**src/rtl/sha3_pkg.sv**
```systemverilog
// Shared constants, block type and state encoding for the SHA3-512 pad buffer.
// Imported by the lane padder and the buffer top level.
package sha3_pkg;

    localparam int RATE_BITS = 576;
    localparam int WORD_W    = 64;
    localparam int LANES     = RATE_BITS / WORD_W;

    localparam logic [7:0] SHA3_DS  = 8'h06;
    localparam logic [7:0] SHA3_END = 8'h80;

    typedef enum logic [1:0] {
        FILL = 2'd0,
        EMIT = 2'd1,
        PADX = 2'd2
    } state_e;

    typedef logic [LANES-1:0][WORD_W-1:0] block_t;

endpackage

```
**src/rtl/sha3_pad_lane.sv**
```systemverilog
// Combinational lane padder: keeps the valid bytes of a word, zeroes the rest
// and drops the SHA3 domain byte right after the last message byte.
module sha3_pad_lane
    import sha3_pkg::*;
(
    input  logic [WORD_W-1:0] word,
    input  logic [3:0]        bytes,
    input  logic              last,
    output logic [WORD_W-1:0] lane,
    output logic              full
);

    logic [3:0] k;

    // Clamp the byte count and build the masked, padded lane
    always_comb begin
        k    = (bytes > 4'd8) ? 4'd8 : bytes;
        full = !last || (k == 4'd8);
        lane = '0;
        for (int i = 0; i < 8; i++) begin
            if (!last || i < int'(k)) begin
                lane[8*i +: 8] = word[8*i +: 8];
            end else if (i == int'(k)) begin
                lane[8*i +: 8] = SHA3_DS;
            end
        end
    end

endmodule

```
**src/rtl/sha3_pad_buffer.sv**
```systemverilog
// Packs 64-bit message words into padded 576-bit SHA3-512 rate blocks and
// hands each block to the absorb stage over a valid/ready handshake.
module sha3_pad_buffer
    import sha3_pkg::*;
(
    input  logic                 clk,
    input  logic                 rst,
    input  logic                 in_valid,
    output logic                 in_ready,
    input  logic [WORD_W-1:0]    in_data,
    input  logic                 in_last,
    input  logic [3:0]           in_bytes,
    output logic                 blk_valid,
    input  logic                 blk_ready,
    output logic [RATE_BITS-1:0] blk_data,
    output logic                 blk_last
);

    state_e      state_q, state_d;
    logic [3:0]  cnt_q, cnt_d;
    block_t      buf_q, buf_d;
    logic        last_q, last_d;
    logic        padx_q, padx_d;
    logic [WORD_W-1:0] lane;
    logic        lane_full;

    sha3_pad_lane u_lane (
        .word  (in_data),
        .bytes (in_bytes),
        .last  (in_last),
        .lane  (lane),
        .full  (lane_full)
    );

    // Next-state, buffer update and handshake outputs
    always_comb begin
        state_d   = state_q;
        cnt_d     = cnt_q;
        buf_d     = buf_q;
        last_d    = last_q;
        padx_d    = padx_q;
        in_ready  = rst && (state_q == FILL);
        blk_valid = (state_q == EMIT);

        unique case (state_q)
            FILL: begin
                if (in_valid && in_ready) begin
                    buf_d[cnt_q] = lane;
                    if (!in_last) begin
                        if (cnt_q == 4'(LANES - 1)) begin
                            last_d  = 1'b0;
                            state_d = EMIT;
                        end else begin
                            cnt_d = cnt_q + 4'd1;
                        end
                    end else if (!lane_full) begin
                        buf_d[LANES-1][WORD_W-1] = 1'b1;
                        last_d  = 1'b1;
                        state_d = EMIT;
                    end else if (cnt_q != 4'(LANES - 1)) begin
                        buf_d[cnt_q + 4'd1] = {56'd0, SHA3_DS};
                        buf_d[LANES-1][WORD_W-1] = 1'b1;
                        last_d  = 1'b1;
                        state_d = EMIT;
                    end else begin
                        last_d  = 1'b0;
                        padx_d  = 1'b1;
                        state_d = EMIT;
                    end
                end
            end
            EMIT: begin
                if (blk_ready) begin
                    buf_d   = '0;
                    cnt_d   = 4'd0;
                    last_d  = 1'b0;
                    padx_d  = 1'b0;
                    state_d = padx_q ? PADX : FILL;
                end
            end
            PADX: begin
                buf_d       = '0;
                buf_d[0]    = {56'd0, SHA3_DS};
                buf_d[LANES-1][WORD_W-1 -: 8] = SHA3_END;
                last_d      = 1'b1;
                state_d     = EMIT;
            end
            default: begin
                state_d = FILL;
            end
        endcase
    end

    // State, counter and block buffer registers
    always_ff @(posedge clk or negedge rst) begin
        if (!rst) begin
            state_q <= FILL;
            cnt_q   <= 4'd0;
            buf_q   <= '0;
            last_q  <= 1'b0;
            padx_q  <= 1'b0;
        end else begin
            state_q <= state_d;
            cnt_q   <= cnt_d;
            buf_q   <= buf_d;
            last_q  <= last_d;
            padx_q  <= padx_d;
        end
    end

    assign blk_data = buf_q;
    assign blk_last = last_q;

endmodule
```
**config.mk**
```make
export PLATFORM = ihp-sg13g2
export DESIGN_NAME = sha3_pad_buffer
export DESIGN_NICKNAME = d
export VERILOG_FILES = /design/src/rtl/sha3_pkg.sv /design/src/rtl/sha3_pad_lane.sv /design/src/rtl/sha3_pad_buffer.sv
export SDC_FILE = /design/constraint.sdc
export NUM_CORES = 1
export LEC_CHECK = 0
export BUFFER_PORTS_ARGS = -buffer_cell sg13g2_buf_2
export CORE_ASPECT_RATIO = 0.9
export CORE_MARGIN = 20
export CORE_UTILIZATION = 30
export DETAILED_ROUTE_END_ITERATION = 10
export GPL_TIMING_DRIVEN = 0
export PLACE_DENSITY_LB_ADDON = 0.15
export SLEW_MARGIN = 10
export SYNTH_ARGS = -nofsm -noshare
export SYNTH_HDL_FRONTEND = slang
export SYNTH_SLANG_ARGS = --single-unit
export TNS_END_PERCENT = 10
```
**constraint.sdc**
```tcl
create_clock -name clk -period 1.5 [get_ports clk]
set_input_delay 0.3 -clock clk [delete_from_list [all_inputs] [get_ports clk]]
set_output_delay 0.3 -clock clk [all_outputs]
set_load 0.005 [all_outputs]
```
# Word level (Yosys, flattened, before mapping)
# Cells that the tools add are included.
[word_totals]
mem_bits_ro = 0
register_bits = 584
input_bits = 73
mem_bits_rw = 0
wordCells = 125
n_memories = 0
out_inout_bits = 579
latchBits = 0
[classes]
n_mul = 0
n_mux = 52
magnitude_cmp = 13
n_div = 0
shift = 0
reduce_logical = 23
bitwise_logic = 3
eq_ne = 20
add_sub_neg = 1
[ops]
columns = ["op", "n"]
rows = [
  ["$mux 576", 4],
  ["$pmux 576 s3", 1],
  ["$bwmux 576", 1],
  ["$mux 575", 1],
  ["$and 557x557->557", 1],
  ["$not 557->557", 1],
  ["$demux 64 s4", 2],
  ["$mux 64", 2],
  ["$mux 8", 8],
  ["$mux 3", 8],
  ["$mux 4", 5],
  ["$or 18x18->18", 1],
  ["$eq 4x4->1 const A", 4],
  ["$lt 3x4->1 const A", 4],
  ["$mux 1", 11],
  ["$lt 4x5->1 const B", 2],
  ["$mux 2", 5],
  ["$ne 2x2->1 const B", 5],
  ["$logic_or 1x1->1", 9],
  ["$eq 3x4->1 const A", 2],
  ["$eq 4x4->1 const B", 2],
  ["$ge 4x1->1 const B", 2],
  ["$lt 1x4->1 const A", 2],
  ["$lt 2x4->1 const A", 2],
  ["22 further kinds", 27],
]

# Logic depth before layout (Yosys ltp)
# Gate-level depths: netlist of the first run.
[logic_depth]
depth_word = 12
depth_mapped = 10
ltp_nobuf = 5

# Cells and area by module
# From an unflattened synthesis of the first run, not the netlist that was laid out.
[unflattened]
hier_cells = 2551
hier_area_um2 = 47217.3
[by_module_without_submodules]
columns = ["mod", "seq_area_each_um2", "n_inst", "cells_each", "area_each_um2"]
rows = [
  ["sha3_pad_buffer", 28609.5, 1, 2454, 46282.9],
  ["sha3_pad_lane", 0.0, 1, 97, 934.4],
]

# Least setup slack after synthesis of the first run
# OpenSTA, ideal clock, no wires.
[synth_timing]
path_kind = "input to register"
from = "input port in_last"
to = "register buf_q (netlist bit blk_data[33])"
setup_time_ns = 0.126
setup_slack_ns = 0.286
path_buffers = 4
t_required_ns = 1.374
stages = 9
arrival_time_ns = 1.089
path_cell_list = "buf_8 > and4_1 > buf_2 > nand3_1 > a21o_1 > buf_4 > buf_8 > nand2_1 > o21ai_1"
[synth_via]
elab_chain_cells = 10
word_cells_on_any_way = 11
cone_classes = "7 x mux; 1 x bitwise; 3 x reduce/logical"
[synth_lines]
columns = ["item", "line_no", "source"]
rows = [
  ["start, declared", "sha3_pad_buffer.sv:11", "input logic in_last,"],
  ["$logic_not 1->1", "sha3_pad_lane.sv:18, sha3_pad_lane.sv:21", ""],
  ["$logic_or 1x1->1", "sha3_pad_lane.sv:21", "if (!last || i < int'(k)) begin"],
  ["$mux 8", "sha3_pad_lane.sv:21", ""],
  ["$bwmux 576", "sha3_pad_buffer.sv:48", "buf_d[cnt_q] = lane;"],
  ["$and 557x557->557 (no source line)", "n/a", ""],
  ["$mux 576", "sha3_pad_buffer.sv:60", "end else if (cnt_q != 4'(LANES - 1)) begin"],
  ["$mux 575", "sha3_pad_buffer.sv:56", "end else if (!lane_full) begin"],
  ["$mux 576 (*)", "sha3_pad_buffer.sv:49", "if (!in_last) begin"],
  ["$mux 576 (*)", "sha3_pad_buffer.sv:47", "if (in_valid && in_ready) begin"],
  ["$pmux 576 s3 (*)", "sha3_pad_buffer.sv:45", "unique case (state_q)"],
  ["end signal, assigned", "sha3_pad_buffer.sv:105", "buf_q <= buf_d;"],
  ["end, declared", "sha3_pad_buffer.sv:21", "block_t buf_q, buf_d;"],
]
# Mark *: on every way between the ends. The rest lies on a longest branch, timed or not. The select of a mux whose other input is x is not followed.
# A chain may end at the register's enable or synchronous reset.

# Final worst setup path of the first run
[layout_timing]
from = "register state_q[0]"
to = "register buf_q (netlist bit blk_data[199])"
[layout_via]
elab_chain_cells = 5
word_cells_on_any_way = 10
cone_classes = "4 x eq/ne; 1 x mux; 5 x reduce/logical"
[layout_lines]
columns = ["item", "line_no", "source"]
rows = [
  ["start, declared", "sha3_pad_buffer.sv:19", "state_e state_q, state_d;"],
  ["start signal, assigned", "sha3_pad_buffer.sv:103", "state_q <= state_d;"],
  ["$logic_not 2->1", "sha3_pad_buffer.sv:42, sha3_pad_buffer.sv:45", ""],
  ["$logic_and 1x1->1", "sha3_pad_buffer.sv:42", "in_ready = rst && (state_q == FILL);"],
  ["$logic_and 1x1->1", "sha3_pad_buffer.sv:47", ""],
  ["$ne 2x1->1 (no source line)", "n/a", ""],
  ["$reduce_and 3->1 (no source line)", "n/a", ""],
]
# Several ways; a longest one is shown, not always the timed one.

==> results of run 1 <==
-- power by group through the flow --
stage          registers, mW  clock network [mW]  logic, mW
2_1_floorplan           28.7                   0       4.62
3_3_place_gp            29.7                   0       11.2
3_5_place_dp            29.2                   0       12.2
4_1_cts                 29.1                14.4       13.3
5_1_grt                 29.4                14.9       15.6
6_report                29.1                14.4       14.4
-- cell usage after synthesis (all sizes together) --
library cell,n
nor4,2
and3,2
or3,1
or2,7
or4,1
inv,17
nor3,11
xor2,1
mux2,1
dfrbpq,584
a21oi,35
and2,8
a221oi,20
o21ai,583
buf,228
a21o,6
nand2,627
nand4,1
nor2,25
nand2b,18
nand3b,4
nand3,19
and4,1
a22oi,13
xnor2,1
nor2b,9
-- routing by layer --
layer   share of wire, %  global-route usage (%)  vias up
Metal5             0.030                       0        -
Metal2                50                    27.4    10700
Metal1                 -                       -    10200
Metal4               3.2                   0.385       14
Metal3                47                    20.2      553
-- worst max-delay path: stages (launching register included) --
cell and delay (ps):
dfrbpq_2 210, xnor2_1 160, buf_8 120, buf_16 70, nand3_1 80, buf_4 110, buf_16 80, or2_1 120
buf_8 120, buf_8 100, buf_8 90, o21ai_1 120
-- state kept, by name, summed over array words and instances, names as in the netlist --
| name | flops |
|---|---|
| padx_q | 1 |
| cnt_q | 4 |
| blk_data | 576 |
| blk_last | 1 |
| state_q | 2 |
-- worst max path at each step --
| stage | depth (start not counted) | slack [ps] | start | to |
|---|---|---|---|---|
| floorplan | 9 | 290 | in_last | blk_data[33] |
| global placement | 8 | -6650 | rst | blk_data[571] |
| CTS | 12 | -60 | state_q[1] | blk_data[156] |
| detailed placement | 13 | -1340 | rst | blk_data[571] |
| global route | 11 | -130 | cnt_q[0] | blk_data[409] |
| finish | 11 | -30 | state_q[0] | blk_data[199] |
-- layout make-up --
| class | instances | area, sq um | share of cell area (%) |
|---|---|---|---|
| buffer | 228 | 4330 | 7.13 |
| inverter | 17 | 92.5 | 0.152 |
| timing repair buffer | 1026 | 11400 | 18.7 |
| multi-input combinational | 1396 | 12000 | 19.7 |
| sequential | 584 | 28600 | 47.1 |
| clock buffer | 97 | 4400 | 7.24 |
-- cells by family (layout without fill, tap and decap cells) --
family | Yosys count | after routing | share of synthesized area (%)
buffers and inverters | 245 | 1368 | 7.81
muxes | 1 | 1 | 0.0414
xor gates and xnor gates | 2 | 2 | 0.0662
DFF | 584 | 584 | 65.2
and+or+nand+nor | 736 | 736 | 12.8
AOI/OAI and AO/OA | 657 | 657 | 14.0
-- repair_timing --
| action | CTS | global route |
|---|---|---|
| gates resized for setup | 353 | 222 |
| hold endpoints to repair | 0 | 0 |
| setup buffers | 32 | 50 |
| pin swaps | 24 | 44 |
| setup endpoints to repair | 610 | 551 |
==> summary.md, run 1 <==
| Metric | Value |
|---|---|
| Status | finished with violations |
| Failing checks | max-fanout violations, negative setup slack |
| Yosys top cell by area | dfrbpq_1 |
| Crit path max fanout | 8 |
| Tapcells | 0 |
| Minimum clock period after layout | 1530 ps |
| Num rows | 95 |
| NetSw | 14.5 mW |
| Most common cell after layout, fill and taps aside | buf_2 |
| Reg2Reg Depth | 11 |
| Detailed-route DRC error count | 0 |
| Clock sink count | 584 |
| Area contributors post-synth | dfrbpq_1, o21ai_1, nand2_1 |
| Share of cells above drive strength 1 | 36.0% |
| Placeable Area | 0.145 sq mm |
| Die extent in y | 403 um |
| Num CTS Buffers | 90 |
| 1st-pass router iterations | 5 |
| Final setup viols | 21 |
| Inst Count DP | approximately 3,200 |
| Worst endpoint data arrival time | 1720 ps |
| Pwr Density | 952 mW/mm^2 |
| Mapped Cells | roughly 2,200 |
| Switch share | 25.0% |
| Die area | 0.178 sq mm |
| Final std cells w/o fill | 3,348 |
| Max-slew violations | 0 |
| Crit start category | flop |
| Root buf cell | buf_16 |
| Finished Core Util | 42.0% |
| Clk network pwr share | 24.8% |
| Hold slack | 114 ps |
| GP Congestion | 0.576 |
| Distinct cells, synth | 36 |
| Initial antenna violation count | 1 |
| Routed WL per cell | 50.3 um |
| Max_slew headroom | 81.6% |
| Fin Clk Skew | 10.3 ps |
| Syn_area_per_cell | 19.7 sq um |
| Largest net degree at the start of global routing | 17 |
| Max-fanout violation count | 1 |
| TritonCTS clock tree | built |
| Synth warn | 1 |
| Insertion delay to the later sink of the worst-skew pair | about 350 ps |
| Hold crit path type | in2reg |
| Cts-stage hold buffer count | 0 |
| Setup WS pre-CTS | -1340 ps |
| Initial Utilization | 30.3% |
| Least-Margin Pin Slew | 461 ps |
| Ports | 652 |
| P&R area growth vs syn | 38.6% |
| CP Capture Type | flop |
| Routed wl Metal3 | 79,400 um |
| Worst reg-to-reg setup slack | -30 ps |
| Routed wl Metal4 | ~5400 um |
| Hold_sp | blk_ready |
| Reg clk slew, reported paths | 30 ps |
| Post-DP Area | 0.0519 sq mm |
| Total wire length | 168,000 um |
| Crit Path Category | reg2reg |
| Filler instances | 8,691 |
| Final instance area | between 0.06 and 0.07 sq mm |
| Combinational share of power | between 20% and 30% |
| Via count | roughly 21,000 |
| First-pass GRT wire length | 222,000 um |
| GR Overflow Total | 0 |
| CTS H-tree lvls | 4 |
| Max_cap viols | 0 |
| Int Pwr | 43.4 mW |
| RSZ-0062 raised after global routing | yes |
| Gr usage total | 11.8% |
| Post-Syn Area | 0.0439 sq mm |
| Pleak | 5750 nW |
| Synth Register Bits | roughly 600 |
| Share of the synthesized area in the top cell type | between 60% and 70% |
| Worst Hold Path EP | padx_q |
| Clock Tree Buf Depth | 3 |
| N_diodes | 0 |
| Die width | 443 um |
| DRT Metal2 WL | between 80,000 and 90,000 um |
| Hold path depth | 2 |
| IO Port Bufs | 645 |
| Final Power | 57.9 mW |
| Sequential fraction of design power | 50.3% |
| Worst r2r dst | blk_data[199] |
| HPWL after DPL | 137,000 um |
| Final WS setup | -26.0 ps |
| Most frequent cells in the layout | buf_2, o21ai_1, nand2_1, dfrbpq_1, buf_1 |
| Hold Vio Cnt, Final | 0 |
| Worst EP required | 1700 ps |
| Worst r2r src | state_q[0] |
| Vias in the first global route | 21,800 |
| First DRT Iteration DRCs | 1,374 |
| Final ANT Viol Nets | 0 |
| Peak Freq | 655 MHz |
| Net Count, Synth | 2,298 |
| Via/cell ratio | between 6 and 7 |
| Peak supply drop | between 30,000 and 40,000 uV |
| Seq/Total Area, Yosys | roughly two thirds |
| Setup TNS | -158 ps |
| Final worst path period share | 102% |
| Layout Nets | between 3,000 and 4,000 |
Note: power is estimated with default switching activity, not from simulation.
==> run 2: changes to the inputs <==
- clock period: 1.5 -> 1.7 ns (I/O delays scaled with it)
==> summary.md, run 2 (synthesis results as in run 1) <==
| Metric | Value |
|---|---|
| Status | finished with violations |
| Failing checks | max-fanout violations |
| Via/cell ratio | 6.38 (-0.42%) |
| Die width | 443 um (unchanged) |
| HPWL after DPL | 137,000 um (unchanged) |
| Gr usage total | 11.8% (-0.040 points) |
| Pleak | 5870 nW (+2.1%) |
| Layout Nets | 3,360 (-1.6%) |
| Setup WS pre-CTS | -1180 ps (+160 ps) |
| Worst endpoint data arrival time | 1840 ps (+120 ps) |
| Peak Freq | 611 MHz |
| Share of cells above drive strength 1 | 33.3% (-2.8 points) |
| Final WS setup | 63.5 ps (+89.5 ps) |
| Initial Utilization | 30.3% (unchanged) |
| Largest net degree at the start of global routing | 17 (unchanged) |
| Max_cap viols | 0 (unchanged) |
| Die area | 0.178 sq mm (unchanged) |
| Max_slew headroom | 80.1% (-1.5 points) |
| CP max stage delay | 250 ps (+40 ps) |
| Clock Tree Buf Depth | 3 (unchanged) |
| Max-fanout violation count | 1 (unchanged) |
| CP Capture Type | flop |
| Insertion delay to the later sink of the worst-skew pair | 350 ps (about the same) |
| P&R area growth vs syn | 31.0% |
| Hold Vio Cnt, Final | 0 (unchanged) |
| Least-Margin Pin Slew | 499 ps (+37.5 ps) |
| Cts-stage hold buffer count | 0 (unchanged) |
| Final ANT Viol Nets | 0 (unchanged) |
| Filler instances | 8,927 (+2.7%) |
| Cells along the critical path | buf_8 > nor2b_2 > nand2b_2 > buf_4 > buf_2 > nand2b_2 > nand2_2 > buf_8 > buf_1 > o21ai_1 |
| Minimum clock period after layout | 1640 ps |
| Ports | 652 (unchanged) |
| Tapcells | 0 (unchanged) |
| Finished Core Util | 39.7% (-2.3 points) |
| Worst EP required | 1910 ps (+210 ps) |
| Final worst path period share | 96.3% |
| Routed wl Metal4 | 4760 um (-12%) |
| Initial antenna violation count | 1 (unchanged) |
| Max FFs per register | 576 (unchanged) |
| Setup TNS | 0 ps (+158 ps) |
| Num CTS Buffers | 90 (unchanged) |
| IO Port Bufs | 645 (unchanged) |
| Routed WL per cell | 50.7 um (+0.79%) |
| N_diodes | 0 (unchanged) |
| CTS H-tree lvls | 4 (unchanged) |
| Placeable Area | 0.145 sq mm (unchanged) |
| Vias in the first global route | 21,700 (-0.64%) |
| Pwr Density | 862 mW/mm^2 (-9.5%) |
| Clock sink count | 584 (unchanged) |
| Detailed-route DRC error count | 0 (unchanged) |
| Die extent in y | 403 um (unchanged) |
| Hold crit path type | in2reg |
| Final Power | 49.5 mW (-14%) |
| Root buf cell | buf_16 |
| GP Congestion | 0.576 (unchanged) |
| Num rows | 95 (unchanged) |
| Total wire length | 167,000 um (-0.90%) |
| First DRT Iteration DRCs | 1,316 (-4.2%) |
| First-pass GRT wire length | 221,000 um (-0.46%) |
| Final setup viols | 0 (-100%) |
| Max-slew violations | 0 (unchanged) |
| RSZ-0062 raised after global routing | yes |
| Worst path slowest cell | nand2b_2 |
| GR Overflow Total | 0 (unchanged) |
| Most common cell after layout, fill and taps aside | buf_2 |
| Most frequent cells in the layout | buf_2, nand2_1, o21ai_1, dfrbpq_1, buf_1 |
| Sequential Area | 0.0286 sq mm (about the same) |
| Crit Path Category | in2reg |
| Reg clk slew, reported paths | 20 ps (about the same) |
| Crit path max fanout | 8 (unchanged) |
| TritonCTS clock tree | built |
| 1st-pass router iterations | 4 (-1) |
| Peak supply drop | 10,600 uV (-72%) |
| Via count | 21,000 (-2.1%) |
| Crit start category | input port |
| Routed wl Metal3 | 79,100 um (-0.43%) |
| Area of the multi-input gates | 0.0118 sq mm (-1.2%) |
| DRT Metal2 WL | 82,900 um (-0.57%) |
| Fin Clk Skew | 9.82 ps (-0.494 ps) |
==> run 2: cell count changes in the layout (fill, tap and decap cells not counted), moves of 2 or more <==
| cell | change |
|---|---|
| buf_16 | -55 |
| dfrbpq_2 | -2 |
| buf_4 | +18 |
| nand2_2 | -37 |
| buf_1 | +14 |
| dfrbpq_1 | +2 |
| buf_8 | -52 |
| nand2_1 | +37 |
| buf_2 | +19 |
==> run 2: routing by layer <==
| layer | GRT usage, % | up-vias | share of wire (%) |
|---|---|---|---|
| Metal4 | 0.392 | 2 | 2.9 |
| Metal1 | - | 10000 | - |
| Metal2 | 27.2 | 10500 | 50 |
| Metal3 | 20.2 | 459 | 47 |
| Metal5 | 0 | - | 0.0018 |
==> run 2: what timing repair did <==
item	in CTS	in global routing
resized for setup	158	81
setup buffers	11	14
cloned	0	0
pin swaps	8	13
setup endpoints to repair	586	537
==> run 2: through the flow <==
stage | std cells | hold WS, ps | area [sq um]
6_report | 3292 | 157 | 57500
5_1_grt | 3292 | 78.2 | 57500
4_1_cts | 3279 | 94.1 | 56900
3_5_place_dp | 3172 | 269 | 51900
3_3_place_gp | 2870 | 270 | 49700
2_1_floorplan | 2225 | 260 | 43900
==> run 2: final cells by class <==
| type | count | area share [%] |
|---|---|---|
| clock buffers | 97 | 7.66 |
| plain buffers | 228 | 6.30 |
| multi-input cells | 1396 | 20.6 |
| flip-flops and latches | 584 | 49.8 |
| repair buffers | 970 | 15.5 |
| inverters | 17 | 0.161 |
==> run 2: worst paths after layout <==
check,cells after the start,slack [ps],startpoint,to
max reg2reg,12,90,state_q[0],blk_data[569]
max,10,60,in_last,blk_data[407]
min reg2reg,1,280,padx_q,state_q[1]
min in group asynchronous,2,330,rst,state_q[1]
min,2,160,blk_ready,padx_q
max in group asynchronous,6,160,rst,blk_data[352]
==> run 2: critical path: cells and delay by family <==
family,cells,cell delay [ps]
simple gates,4,690
buf+inv,5,670
compound gates,1,130
==> run 2: power by group <==
part	internal (mW)	switching, mW
sequential	24.1	1.58
combinational	4.68	6.50
clock	8.28	4.39
total	37.0	12.5
==> run 3: changes to the inputs <==
- CORE_UTILIZATION: 30 -> 53
- REMOVE_ABC_BUFFERS: default -> 1
==> summary.md, run 3 (synthesis results as in run 1) <==
| Metric | Value |
|---|---|
| Hold slack | 191 ps (+34.6 ps) |
| Routed WL per cell | 45.0 um (-11%) |
| Max-slew violations | 0 (unchanged) |
| Via/cell ratio | 6.84 (+7.3%) |
| TritonCTS clock tree | built |
| Max-fanout violation count | 1 (unchanged) |
| Final ANT Viol Nets | 0 (unchanged) |
| Crit Path Category | in2reg |
| Final std cells w/o fill | 3,177 (-3.5%) |
| Most frequent cells in the layout | buf_2, nand2_1, o21ai_1, dfrbpq_1, buf_1 |
| P&R area growth vs syn | 26.9% |
| Insertion delay to the later sink of the worst-skew pair | 330 ps (-20 ps) |
| Finished Core Util | 68.5% (+29 points) |
| Most common cell after layout, fill and taps aside | buf_2 |
| Fin Clk Skew | 5.89 ps (-3.93 ps) |
| First-pass GRT wire length | 194,000 um (-12%) |
| Final worst path period share | 100% (+4.0 points) |
| Crit start category | input port |
| Gr usage total | 16.6% (+4.8 points) |
| Least-Margin Pin Slew | 332 ps (-167 ps) |
| CP Capture Type | flop |
| Hold crit path type | in2reg |
| RSZ-0062 raised after global routing | yes |
| Detailed-route DRC error count | 0 (unchanged) |
| Die area | 0.107 sq mm (-40%) |
| Max_cap viols | 0 (unchanged) |
| Worst endpoint data arrival time | 1880 ps (+40 ps) |
| Placeable Area | 0.0813 sq mm (-44%) |
| Share of cells above drive strength 1 | 31.0% (-2.2 points) |
| Largest net degree at the start of global routing | 17 (unchanged) |
| Final instance area | 0.0557 sq mm (-3.1%) |
| Pleak | 2070 nW (-65%) |
| Worst EP required | 1870 ps (-40 ps) |
| Inst Count DP | 3,026 (-4.6%) |
| Clock sink count | 584 (unchanged) |
| Tapcells | 0 (unchanged) |
| Vias in the first global route | 21,200 (-2.3%) |
| Die width | 343 um (-23%) |
| Max FFs per register | 576 (unchanged) |
| Max_slew headroom | 86.8% (+6.6 points) |
| HPWL after DPL | 112,000 um (-19%) |
| First DRT Iteration DRCs | 1,809 (+37%) |
| Pwr Density | 874 mW/mm^2 (+1.5%) |
| Reg clk slew, reported paths | 20 ps (about the same) |
| Die extent in y | 313 um (-22%) |
| Cts-stage hold buffer count | 0 (unchanged) |
| GR Overflow Total | 0 (unchanged) |
| Crit path max fanout | 8 (unchanged) |
| IO Port Bufs | 651 (+0.93%) |
| Status | finished with violations |
| N_diodes | 0 (unchanged) |
| Num rows | 71 (-25%) |
| Root buf cell | buf_16 |
| Initial Utilization | 54.0% (+24 points) |
| Final setup viols | 1 (+1) |
| Hold Vio Cnt, Final | 0 (unchanged) |
| Num CTS Buffers | 90 (unchanged) |
| Peak Freq | 587 MHz (-4.0%) |
| Layout Nets | 3,245 (-3.4%) |
| Final WS setup | -4.97 ps (-68.5 ps) |
| Minimum clock period after layout | 1700 ps (+68.5 ps) |
| Post-DP Area | 0.0492 sq mm (-5.3%) |
| Final Power | 48.7 mW (-1.7%) |
| Peak supply drop | 15,900 uV (+50%) |
| Total wire length | 143,000 um (-14%) |
| Ports | 652 (unchanged) |
| 1st-pass router iterations | 7 (+3) |
| CTS H-tree lvls | 4 (unchanged) |
| Clock Tree Buf Depth | 3 (unchanged) |
| Initial antenna violation count | 0 (-1) |
| Via count | 21,700 (+3.6%) |
| Failing checks | max-fanout violations, negative setup slack |
| GP Congestion | 0.606 (+5.2%) |
## run 3: changes by cell type in the layout (fill, tap and decap cells not counted), sizes merged
| cell | previous run | this run |
|---|---|---|
| buf | 1295 | 1180 |
## run 3: final timing paths
path                               startpoint       endpoint  slack, ps  cells past startpoint
worst min-delay path              in_data[22]  blk_data[342]        190                      3
worst max register to register       cnt_q[3]  blk_data[219]         20                     11
worst max-delay path              in_bytes[3]  blk_data[330]         -5                     10
min in group asynchronous                 rst       cnt_q[2]        380                      3
worst min register to register  blk_data[335]  blk_data[335]        280                      2
max in group asynchronous                 rst  blk_data[120]        520                      5
## run 3: layout make-up
| type | instances | area (sq um) |
|---|---|---|
| clock buffer | 97 | 4400 |
| fill | 3667 | 25600 |
| inverter | 17 | 92.5 |
| multi-input combinational | 1396 | 11900 |
| sequential | 584 | 28600 |
| timing repair buffer | 1083 | 10700 |
## run 3: timing repair
item,4_1_cts,5_1_grt
pin swaps,11,15
setup buffers,42,23
gates resized for setup,268,93
endpoints found under the setup margin,583,463
## run 3: critical path, cell delays in order
cell      delay (ps)
buf_2            110
nand2b_1         130
buf_4            160
buf_1            140
or3_2            280
buf_4            160
nand2b_1         110
a21o_1           170
buf_4            130
o21ai_1          130
## run 3: metal layers
layer	GRT usage, %	wire length [um]
Metal2	38.9	67100
Metal3	27.6	66400
Metal4	0.768	8770
Metal5	0.264	801
## run 3: stage by stage
stage                     setup slack [ps]  setup TNS, ps
final                                -4.97          -4.97
after floorplan                      -1230        -545690
after global placement               -9700       -8419600
after global routing                 -36.1           -290
after CTS                            -14.0          -14.2
after detailed placement             -2040        -879670
## run 3: report_power, final
part	internal [mW]	switching (mW)
combinational	4.22	6.44
clock	8.28	4.19
sequential	24.1	1.44
total	36.6	12.1
